[config.mk]
export PLATFORM = asap7
export DESIGN_NAME = fcvt_wb_stage
export DESIGN_NICKNAME = d
export VERILOG_FILES = /design/src/rtl/fpu_pkg.sv /design/src/rtl/fcvt_flag_gen.sv /design/src/rtl/fcvt_wb_stage.sv
export SDC_FILE = /design/constraint.sdc
export NUM_CORES = 1
export LEC_CHECK = 0
export BUFFER_PORTS_ARGS = -buffer_cell BUFx2_ASAP7_75t_R
export CAP_MARGIN = 40
export CORE_MARGIN = 1
export CORE_UTILIZATION = 45
export CORNER = TC
export DETAILED_ROUTE_END_ITERATION = 6
export PLACE_DENSITY_LB_ADDON = 0.1
export SLEW_MARGIN = 20
export SYNTH_ARGS = -nofsm -noshare
export SYNTH_HDL_FRONTEND = slang
export SYNTH_SLANG_ARGS = --single-unit
[constraint.sdc]
# times in ps, capacitances in fF
create_clock -name clk -period 276 [get_ports clk]
set_input_delay 13.8 -clock clk [delete_from_list [all_inputs] [get_ports clk]]
set_output_delay 13.8 -clock clk [all_outputs]
set_load 2 [all_outputs]
[src/rtl/fpu_pkg.sv]
// Shared FPU definitions: rounding modes, fflags bit positions and exponent landmarks.
package fpu_pkg;

  typedef enum logic [2:0] {
    RmRne = 3'b000,
    RmRtz = 3'b001,
    RmRdn = 3'b010,
    RmRup = 3'b011,
    RmRmm = 3'b100
  } rm_e;

  localparam int unsigned FFLAG_NV = 4;
  localparam int unsigned FFLAG_NX = 0;

  localparam logic [7:0] EXP_BIAS     = 8'd127;
  localparam logic [7:0] EXP_U32_OVF  = 8'd159;
  // At or above this exponent every mantissa bit is an integer bit.
  localparam logic [7:0] EXP_INT_EXACT = 8'd150;
  localparam logic [7:0] EXP_MAX      = 8'd255;

endpackage

[src/rtl/fcvt_flag_gen.sv]
// Combinational NV/NX flag generation for float -> unsigned 32-bit conversion.
module fcvt_flag_gen
  import fpu_pkg::*;
(
  input  logic [31:0] in_float,
  input  logic [2:0]  in_rm,
  output logic [4:0]  fflags
);

  logic        sign;
  logic [7:0]  exp;
  logic [22:0] man;
  logic        nv;
  logic        nx;

  assign sign = in_float[31];
  assign exp  = in_float[30:23];
  assign man  = in_float[22:0];

  always_comb begin
    nv = 1'b0;
    nx = 1'b0;
    if (exp == EXP_MAX) begin
      nv = 1'b1;
    end else if (exp == 8'd0 && man == 23'd0) begin
      nv = 1'b0;
    end else if (exp < EXP_BIAS) begin
      // Nonzero |x| < 1: negatives are invalid only when they round away from zero.
      if (sign) begin
        case (in_rm)
          RmRdn:   nv = 1'b1;
          RmRne:   nv = (exp == EXP_BIAS - 8'd1) && (man != 23'd0);
          RmRmm:   nv = (exp == EXP_BIAS - 8'd1);
          default: nv = 1'b0;
        endcase
      end
      nx = !nv;
    end else if (sign) begin
      nv = 1'b1;
    end else if (exp >= EXP_U32_OVF) begin
      nv = 1'b1;
    end else if (exp < EXP_INT_EXACT) begin
      nx = (man & (23'h7fffff >> (exp - EXP_BIAS))) != 23'd0;
    end
  end

  always_comb begin
    fflags           = '0;
    fflags[FFLAG_NV] = nv;
    fflags[FFLAG_NX] = nx;
  end

endmodule

[src/rtl/fcvt_wb_stage.sv]
// FCVT.WU.S writeback register stage with valid/ready handshake.
// Define FCVT_WB_SKID_EN for a 2-entry skid buffer with registered in_ready.
module fcvt_wb_stage
  import fpu_pkg::*;
#(
  parameter int unsigned TAG_W = 5
) (
  input  logic             clk,
  input  logic             reset,
  input  logic             flush,
  input  logic             in_valid,
  output logic             in_ready,
  input  logic [31:0]      in_float,
  input  logic [2:0]       in_rm,
  input  logic [31:0]      in_int,
  input  logic [TAG_W-1:0] in_tag,
  output logic             out_valid,
  input  logic             out_ready,
  output logic [31:0]      out_result,
  output logic [TAG_W-1:0] out_tag,
  output logic [4:0]       out_fflags
);

  logic [4:0] in_fflags;
  logic       push;

  fcvt_flag_gen u_flag_gen (
    .in_float (in_float),
    .in_rm    (in_rm),
    .fflags   (in_fflags)
  );

  assign push = in_valid && in_ready;

`ifdef FCVT_WB_SKID_EN

  logic             ready_q;
  logic             skid_valid;
  logic [31:0]      skid_result;
  logic [TAG_W-1:0] skid_tag;
  logic [4:0]       skid_fflags;
  logic             pop;

  assign in_ready = ready_q;
  assign pop      = out_valid && out_ready;

  // The output registers are the FIFO head; the skid register is the second slot.
  always_ff @(posedge clk) begin
    if (reset) begin
      ready_q     <= 1'b1;
      out_valid   <= 1'b0;
      out_result  <= '0;
      out_tag     <= '0;
      out_fflags  <= '0;
      skid_valid  <= 1'b0;
      skid_result <= '0;
      skid_tag    <= '0;
      skid_fflags <= '0;
    end else if (flush) begin
      ready_q    <= 1'b1;
      out_valid  <= 1'b0;
      skid_valid <= 1'b0;
    end else if (!out_valid || pop) begin
      if (skid_valid) begin
        out_valid  <= 1'b1;
        out_result <= skid_result;
        out_tag    <= skid_tag;
        out_fflags <= skid_fflags;
        skid_valid <= push;
        ready_q    <= !push;
        if (push) begin
          skid_result <= in_int;
          skid_tag    <= in_tag;
          skid_fflags <= in_fflags;
        end
      end else begin
        out_valid <= push;
        ready_q   <= 1'b1;
        if (push) begin
          out_result <= in_int;
          out_tag    <= in_tag;
          out_fflags <= in_fflags;
        end
      end
    end else begin
      ready_q <= !(skid_valid || push);
      if (push) begin
        skid_valid  <= 1'b1;
        skid_result <= in_int;
        skid_tag    <= in_tag;
        skid_fflags <= in_fflags;
      end
    end
  end

`else

  assign in_ready = !out_valid || out_ready;

  always_ff @(posedge clk) begin
    if (reset) begin
      out_valid  <= 1'b0;
      out_result <= '0;
      out_tag    <= '0;
      out_fflags <= '0;
    end else if (flush) begin
      out_valid <= 1'b0;
    end else if (in_ready) begin
      out_valid <= in_valid;
      if (push) begin
        out_result <= in_int;
        out_tag    <= in_tag;
        out_fflags <= in_fflags;
      end
    end
  end

`endif

endmodule

## Word level (Yosys, flattened, before mapping)

Cells that the tools add are included.

- Register bits after elaboration: 40
- Word-level logic and storage cells: 44

- Add/subtract/negate cells: 1
- Magnitude comparators: 3
- Equality and inequality tests: 4
- Shift-type cells: 1
- Multiplexer cells: 16
- Bitwise operators: 2
- Reductions and logical operators: 13

Operators with widths:

| cell | count |
|---|---|
| $reduce_bool 23->1 | 2 |
| $and 23x23->23 | 1 |
| $logic_not 23->1 | 1 |
| $shr 23x8->23 const A | 1 |
| $mux 1 | 15 |
| $eq 8x7->1 const B | 1 |
| $eq 8x8->1 const B | 1 |
| $ge 8x8->1 const B | 1 |
| $logic_not 8->1 | 1 |
| $lt 8x7->1 const B | 1 |
| $lt 8x8->1 const B | 1 |
| $sub 8x7->8 const B | 1 |
| $eq 3x2->1 const B | 1 |
| $eq 3x3->1 const B | 1 |
| $logic_and 1x1->1 | 3 |
| $logic_not 3->1 | 1 |
| $pmux 1 s3 | 1 |
| $reduce_and 3->1 | 1 |
| $logic_not 1->1 | 2 |
| $reduce_or 2->1 | 1 |
| $logic_or 1x1->1 | 1 |
| $not 1->1 | 1 |

## Depth between registers and ports, before layout

Gate-level depths: netlist of run 1.

- Depth in word-level cells: 11
- Gate-level depth with buffers: 9
- Mapped depth without buffers: 8

## By module

Synthesis of run 1 repeated with hierarchy kept, for this count alone.

- Cells, all modules: 306
- Area, all modules: 37.296 um^2

By module, submodules not included:

| module | times used | cells an instance | area an instance (um^2) | sequential area each (um^2) |
|---|---|---|---|---|
| fcvt_wb_stage | 1 | 199 | 25.938 | 12.539 |
| fcvt_flag_gen | 1 | 107 | 11.358 | 0.000 |

## Worst setup path before layout of run 1

OpenSTA, ideal clock, no wires.

- Path kind: input to register
- From: in in_float[24]
- To: reg out_fflags[0]
- Setup time: 5.7 ps
- Data arrival time: 254.2 ps
- Slack: 16.1 ps
- Stages on the path: 8
- Path buffers: 1
- Cells stage by stage: BUFx6f AND4x2 XNOR2x2 AND2x2 AO21x1 AO222x2 OR3x1 AO21x2

- Longest elaborated chain between the ends: 11
- Elaborated cells on any way between the ends: 24
- Classes of those cells: 1 x add/sub; 3 x order compare; 2 x eq/ne; 1 x shift; 11 x mux; 1 x bitwise; 5 x reduce/logical

Ends and longest elaborated chain:

| what | RTL line | text |
|---|---|---|
| from (decl) | fcvt_wb_stage.sv:13 | `input logic [31:0] in_float,` |
| parallel branches: the longest is 10 deep, another holds $sub 8x7->8 | - |  |
| $mux 1 * | fcvt_flag_gen.sv:23 | `if (exp == EXP_MAX) begin` |
| to (signal assigned) | fcvt_wb_stage.sv:113 | `out_fflags <= in_fflags;` |
| to (decl) | fcvt_wb_stage.sv:21 | `output logic [4:0] out_fflags` |

Mark *: on every way between the ends. The select of a mux whose other input is x is not followed.
A chain may end at the register's enable or synchronous reset.

## Worst setup path after layout of run 1

- From: reg out_valid
- To: reg out_result[10]

- Longest elaborated chain between the ends: 4

Ends and longest elaborated chain:

| what | RTL line | text |
|---|---|---|
| from (decl) | fcvt_wb_stage.sv:17 | `output logic out_valid,` |
| from (signal assigned) | fcvt_wb_stage.sv:109 | `out_valid <= in_valid;` |
| $logic_not 1->1 * | fcvt_wb_stage.sv:98 | `assign in_ready = !out_valid \|\| out_ready;` |
| $logic_or 1x1->1 * | fcvt_wb_stage.sv:98 |  |
| $logic_and 1x1->1 | fcvt_wb_stage.sv:33 | `assign push = in_valid && in_ready;` |
| $reduce_and 3->1 (no line) * | - |  |
| to (signal assigned) | fcvt_wb_stage.sv:111 | `out_result <= in_int;` |
| to (decl) | fcvt_wb_stage.sv:19 | `output logic [31:0] out_result,` |

Every way passes the cells marked *; elsewhere a longest branch is shown, timed or not.

==> results of run 1 <==
==> cells in the final DEF, fill, tap and decap left out, drive strengths merged <==
master | Yosys | routed
OR4 | 8 | 8
INV | 56 | 58
OA22 | 1 | 1
NAND2 | 42 | 42
AND3 | 4 | 4
AND5 | 1 | 1
OA211 | 39 | 39
AO221 | 2 | 2
NAND3 | 1 | 1
AO222 | 1 | 1
BUF | 20 | 205
XNOR2 | 3 | 3
OR3 | 9 | 9
AND4 | 5 | 5
NOR2 | 5 | 5
OR2 | 6 | 6
AO21 | 14 | 14
AND2 | 6 | 6
NOR3 | 1 | 1
TIELO | 1 | 3
AO22 | 1 | 1
OA21 | 9 | 9
AOI21 | 2 | 2
AO32 | 5 | 5
OR5 | 2 | 2
DFFHQN | 40 | 40
==> registers in the layout, summed over array words and instances, names as in the netlist <==
register and cells:
out_tag 5, out_fflags 2, out_result 32, out_valid 1
==> cell families (layout without fill, tap and decap cells) <==
| family | after synthesis | count (layout) |
|---|---|---|
| buffers and inverters | 76 | 263 |
| AND/OR/NAND/NOR | 90 | 90 |
| flip-flops | 40 | 40 |
| AO/OA/AOI/OAI | 74 | 74 |
| other | 1 | 3 |
| XOR/XNOR | 3 | 3 |
==> repair_timing <==
item                                   4_1_cts  5_1_grt
endpoints found under the hold margin       39        8
hold buffers                                61        8
setup buffers                                0        0
==> where the power goes <==
part,switching [W],total (W),leakage (nW),internal (W)
registers,0.00000775,0.000192,9.00,0.000184
clock network,0.0000607,0.0000896,0.682,0.0000290
logic,0.0000542,0.000128,32.8,0.0000735
total,0.000123,0.000410,42.5,0.000287
==> per-stage QoR <==
stage / power [W] / cell area (sq um) / cells
after floorplan: 0.000273 / 33.4 / 286
after global placement: 0.000310 / 43.2 / 458
after detailed placement: 0.000311 / 43.2 / 458
after CTS: 0.000410 / 48.3 / 527
after global routing: 0.000424 / 48.9 / 535
final: 0.000410 / 48.9 / 535
==> critical path, delay by kind of cell, from the launching register on <==
kind,cells,cell delay (ps)
buffers and inverters,1,42
DFF,1,63
AOI/OAI and AO/OA,1,30
and+or+nand+nor,3,83
==> path summary, 6_finish.rpt <==
path / from / end / slack, ps / cells past startpoint
worst min register to register: out_result[3] / out_result[3] / 81 / 2
worst max register to register: out_valid / out_result[10] / 27 / 5
worst max-delay path: out_valid / out_result[10] / 27 / 5
worst min-delay path: in_int[6] / out_result[6] / 3 / 3
==> final cells by class <==
cell class              instances  area [sq um]
fillers                       436          22.5
multi-input cells             167          17.2
repair buffers                199          14.9
flip-flops and latches         40          11.7
inverters                      56          2.46
well taps                      62          1.81
clock buffers                   6         0.481
clock inverters                 2         0.175
tie cells                       3         0.131
==> per-layer routing <==
metal	vias to the layer above	part of all wire (%)
M7	-	0
M6	0	0
M5	0	6.8
M4	75	10
M3	189	46
M2	1591	37
M1	1329	-
==> summary.md, run 1 <==
| Metric | Value |
|---|---|
| Routed wire length | about 800 um |
| CTS Buf Count | 5 |
| Share of cells above drive strength 1 | between 50% and 60% |
| Post-route DRC violation count | 0 |
| Starting Density | between 40% and 50% |
| Top cell type by total area after synthesis | DFFHQNx1 |
| Largest fanout on the critical path | 76 |
| Die ar. | around 110 sq um |
| Max Clk Rate | approximately 4000 MHz |
| Die Span X | about 11 um |
| Syn Inst Count | ~280 |
| Hold Crit Class | input pin to flop |
| Io pins | roughly 120 |
| Vias in the first global route | about 3200 |
| Final TNS setup | 0 ps |
| Post-cts sizing count | 0 |
| Slowest stage delay, CP | 63 ps |
| Final Hold Vio Count | 0 |
| Top cells by count, synth | INVx1 (55), NAND2x1 (42), DFFHQNx1 (40) |
| CORE AREA | 71.4 sq um |
| First-pass GRT wire length | 1290 um |
| Prevailing post-synth register cell | DFFHQNx1 |
| M3 GRT Util | about 17% |
| Worst setup SP type | flop |
| RSZ-0062 raised after global routing | no |
| DPL Wire Length | approximately 600 um |
| GR Overflow Total | 0 |
| Tmin final | 249 ps |
| Routed wl M4 | 84 um |
| Min Hold Slack | approximately 2.9 ps |
| M4 Use GR | about 3.4% |
| CP required | ~320 ps |
| Gr busiest metal | M2 |
| Fraction of the mapped netlist area in adder cells | 0% |
| CTS tree | built |
| Fin nets | about 550 |
| CTS Buffer Depth | 2 |
| CTS root buf | BUFx2 |
| Synthesized cell area | about 33 sq um |
| Slowest CP cell | DFFHQNx1 |
| Max-cap violations | 0 |
| Clk sink count | 40 |
| Drt via density | between 5 and 6 |
| Asr flop ratio synth | 0% |
| Place WS | -6.01 ps |
| CTS clk-pin slew, worst paths | about 38 ps |
| Synth unique cells | 37 |
| Yosys warning count | 1 |
| CP Cell Sequence | NOR2x1 -> OR3x1 -> BUFx10 -> NAND2x1 -> OA211x2 |
| Die Y | about 11 um |
| Clk_skew | between 4 and 5 ps |
| Avg WL per Cell | approximately 1.5 um |
| Post-route ant nets | 0 |
| GPL Wtd Cong | roughly 0.52 |
| DRT Pass-1 Iters | 3 |
| Critical Setup Path Class | flop to flop |
| Cell Pwr Density | 8380 nW/um^2 |
| P&R area growth vs syn | 46.7% |
| GRT Total Usage | under 10% |
| VDD IR max | 0.00216 V |
| Rows | 31 |
| Final Slew Violations | 0 |
| Post-layout util | 68.5% |
| #FFs+latches synth | 40 |
| Top cell type's share of synthesized area | 35.0% |
| Outcome | finished clean |
| Min setup slack post-route | 26.6 ps |
| DR iter-0 viols | 70 |
| Worst-Margin Slew | approximately 120 ps |
| Register area share after synthesis | between 30% and 40% |
| H-tree Lvls | 2 |
| CP Data Arrival Time | around 290 ps |
| Crit path capture type | flop |
| Simple-Gate Fraction of Synth Area | 25.4% |
| Wire length on M3 | 367 um |
| Wl on M2 | 295 um |
| Crit share post-route | about 90% |
| Leak | about 43 nW |
| Diodes inserted | 0 |
| Slew HR | between 60% and 70% |
| Worst-Skew Late Latency | 53 ps |
| Largest net degree at the start of global routing | 77 |
| Largest family of logic cells by synthesized area | simple AND/OR/NAND/NOR gates |
| Port Buf Inserts | 117 |
| GR Util M2 | a little under a fifth |
| Compound-Gate Fraction of Synth Area | between 20% and 30% |
| Via count | 3184 |
| Mean Syn Cell Area | around 0.12 sq um |
| Setup violations, final | 0 |
| Top cells by area, synth | DFFHQNx1 (35%), OA211x2 (14%), NAND2x1 (11%), INVx1 (7.2%), AO21x1 (3.1%) |
| Most numerous cell in the Yosys netlist | INVx1 |
| Area share of xor/xnor cells in the synthesized design | around 1.4% |
Note: power is estimated with default switching activity, not from simulation.
==> inputs of run 2 (changes only) <==
CTS_BUF_LIST = BUFx8_ASAP7_75t_R   (was default)
TNS_END_PERCENT = 100   (was default)
==> run 2 against run 1 <==
Net effect:
- core utilization down 2.2 points
- critical endpoint unchanged
- setup slack better by 3.8 ps
- wire length is 4.1% lower
- sequential power is essentially flat
- highest routed layer unchanged
- clock power is 55% higher
==> summary.md, run 2 (synthesized netlist as in run 1, its figures left out) <==
| Metric | Value |
|---|---|
| Share of cells above drive strength 1 | 57.2% |
| CTS Buf Count | 5 |
| Place WS | -6.01 ps |
| Port Buf Inserts | 117 |
| Clock share of power | a little under a third |
| Die Span X | roughly 11 um |
| GR Overflow Total | 0 |
| Design area | ~47 sq um |
| Max-cap violations | 0 |
| Biggest regs | out_result (32), out_tag (5), out_fflags (2) |
| Post-cts sizing count | 0 |
| Fin nets | 520 |
| Critical Setup Path Class | flop to flop |
| M4 Use GR | 3.41% |
| Outcome | finished clean |
| Die Y | 10.6 um |
| Slowest stage delay, CP | ~57 ps |
| Worst-Skew Late Latency | between 40 and 50 ps |
| RSZ-0062 raised after global routing | no |
| Diodes inserted | 0 |
| Min setup slack post-route | between 30 and 40 ps |
| Leak | 41.4 nW |
| Gate power share | 26.6% |
| CTS Buffer Depth | 2 |
| Hold Crit Class | input pin to flop |
| Most common cell after layout, fill and taps aside | BUFx2 |
| Placed cell areas | roughly 43 sq um |
| Io pins | 121 |
| Worst-Margin Slew | approximately 120 ps |
| M3 GRT Util | 16.2% |
| CTS Hold Bufs | 40 |
| Tmin final | between 200 and 250 ps |
| Rows | 31 |
| Worst r2r dst | out_result[10] |
| CORE AREA | 71.4 sq um |
| Final TNS setup | 0 ps |
| Final cell count without fillers | between 500 and 600 |
| Largest register FFs | 32 |
| Placed instance count | between 400 and 500 |
| DRT Pass-1 Iters | 3 |
| CP Cell Sequence | NOR2x1 -> OR3x1 -> BUFx10 -> NAND2x1 -> OA211x2 |
| Post-CTS Setup Inserts | 0 |
| Slew HR | 63.6% |
| Sw Ratio | between 20 and 30% |
| Avg WL per Cell | about 1.5 um |
| Sequential Power Share | 42.7% |
| Clk sink count | 40 |
| Worst R2R Setup Slack | a little over 30 ps |
| Crit share post-route | 89.0% |
| Via count | 3040 |
| Cell Pwr Density | around 9600 nW/um^2 |
| Hold Path Depth | 4 |
| Vias in the first global route | 3083 |
| Int Power | between 0.0003 and 0.0004 W |
| Clk_skew | about 1.7 ps |
| Largest net degree at the start of global routing | just under 80 |
| H-tree Lvls | 2 |
| Final Slew Violations | 0 |
| DPL Wire Length | between 500 and 600 um |
| Post-route ant nets | 0 |
| CTS tree | built |
| CP required | 313 ps |
| GPL Wtd Cong | about 0.52 |
| P&R area growth vs syn | 42.0% |
| Final Hold Vio Count | 0 |
| Drt via density | approximately 6 |
| Routed wire length | 770 um |
| Worst setup SP type | flop |
| Crit path capture type | flop |
| Filler cells | 445 |
| First-pass GRT wire length | ~1300 um |
| Reg2Reg Launch Point | out_valid |
| CTS root buf | BUFx8 |
| Slowest CP cell | DFFHQNx1 |
| Hold EP | out_fflags[4] |
| HP Start | in_float[31] |
| GRT Total Usage | 8.37% |
| Largest fanout on the critical path | 76 |
| Psw | about 0.00012 W |
| Post-route DRC violation count | 0 |
| VDD IR max | about 0.0029 V |
| Most frequent cells in the layout | BUFx2 (157), INVx1 (55), NAND2x1 (42) |
| Starting Density | about 47% |
| CP Data Arrival Time | approximately 280 ps |
| Setup violations, final | 0 |
| Gr busiest metal | M2 |
| GR Util M2 | approximately 18% |
| Max Clk Rate | just over 4000 MHz |
| CTS clk-pin slew, worst paths | 16 ps |
| Largest Register | out_result |
| DR iter-0 viols | 63 |
| Die ar. | 112 sq um |
| Worst reg2reg path depth | 5 |
## run 2: power groups by stage
stage	sequential, W	clock [W]	combinational, W
after CTS	0.000194	0.000142	0.000121
after global placement	0.000200	0	0.000110
final	0.000194	0.000139	0.000121
after floorplan	0.000199	0	0.0000734
after detailed placement	0.000200	0	0.000111
after global routing	0.000194	0.000146	0.000127
## run 2: area by class of cell
type                    instances  area [sq um]  area share, %
multi-input cells             167          17.2           36.4
repair buffers                170          12.8           27.1
flip-flops and latches         40          11.7           24.6
inverters                      56          2.46           5.20
well taps                      62          1.81           3.82
clock buffers                   6          1.05           2.22
clock inverters                 2         0.175          0.370
tie cells                       3         0.131          0.277
## run 2: metal layers
layer  routed length [um]  part of all wire, %  up-vias
M5                     54                  7.0        0
M7                      0                    0        -
M1                      -                    -     1271
M4                     84                   11       76
M6                      0                    0        0
M2                    285                   37     1512
M3                    346                   45      181
## run 2: worst max-delay path: cells and delay by family, from the launching register on
kind,cells,cell delay [ps]
AND/OR/NAND/NOR,3,84
buffers and inverters,1,41
AO/OA/AOI/OAI,1,30
flip-flops,1,57
## run 2: stage by stage
step | utilization (%) | power, W | hold slack, ps
after detailed placement | 60.5 | 0.000311 | 32.0
after global placement | 60.5 | 0.000310 | 31.1
after CTS | 66.3 | 0.000458 | 3.26
after floorplan | - | 0.000273 | 8.51
final | 66.3 | 0.000454 | 3.83
after global routing | 66.3 | 0.000468 | 4.83
## run 2: worst max-delay path by stage
| stage | start | end | slack [ps] | depth (start not counted) |
|---|---|---|---|---|
| after global placement | in_float[24] | out_fflags[0] | -2 | 8 |
| final | out_valid | out_result[10] | 30 | 5 |
| after floorplan | in_float[24] | out_fflags[0] | 16 | 8 |
| after detailed placement | in_float[24] | out_fflags[0] | -6 | 8 |
| after CTS | out_valid | out_fflags[0] | 38 | 6 |
| after global routing | out_valid | out_result[10] | 28 | 5 |
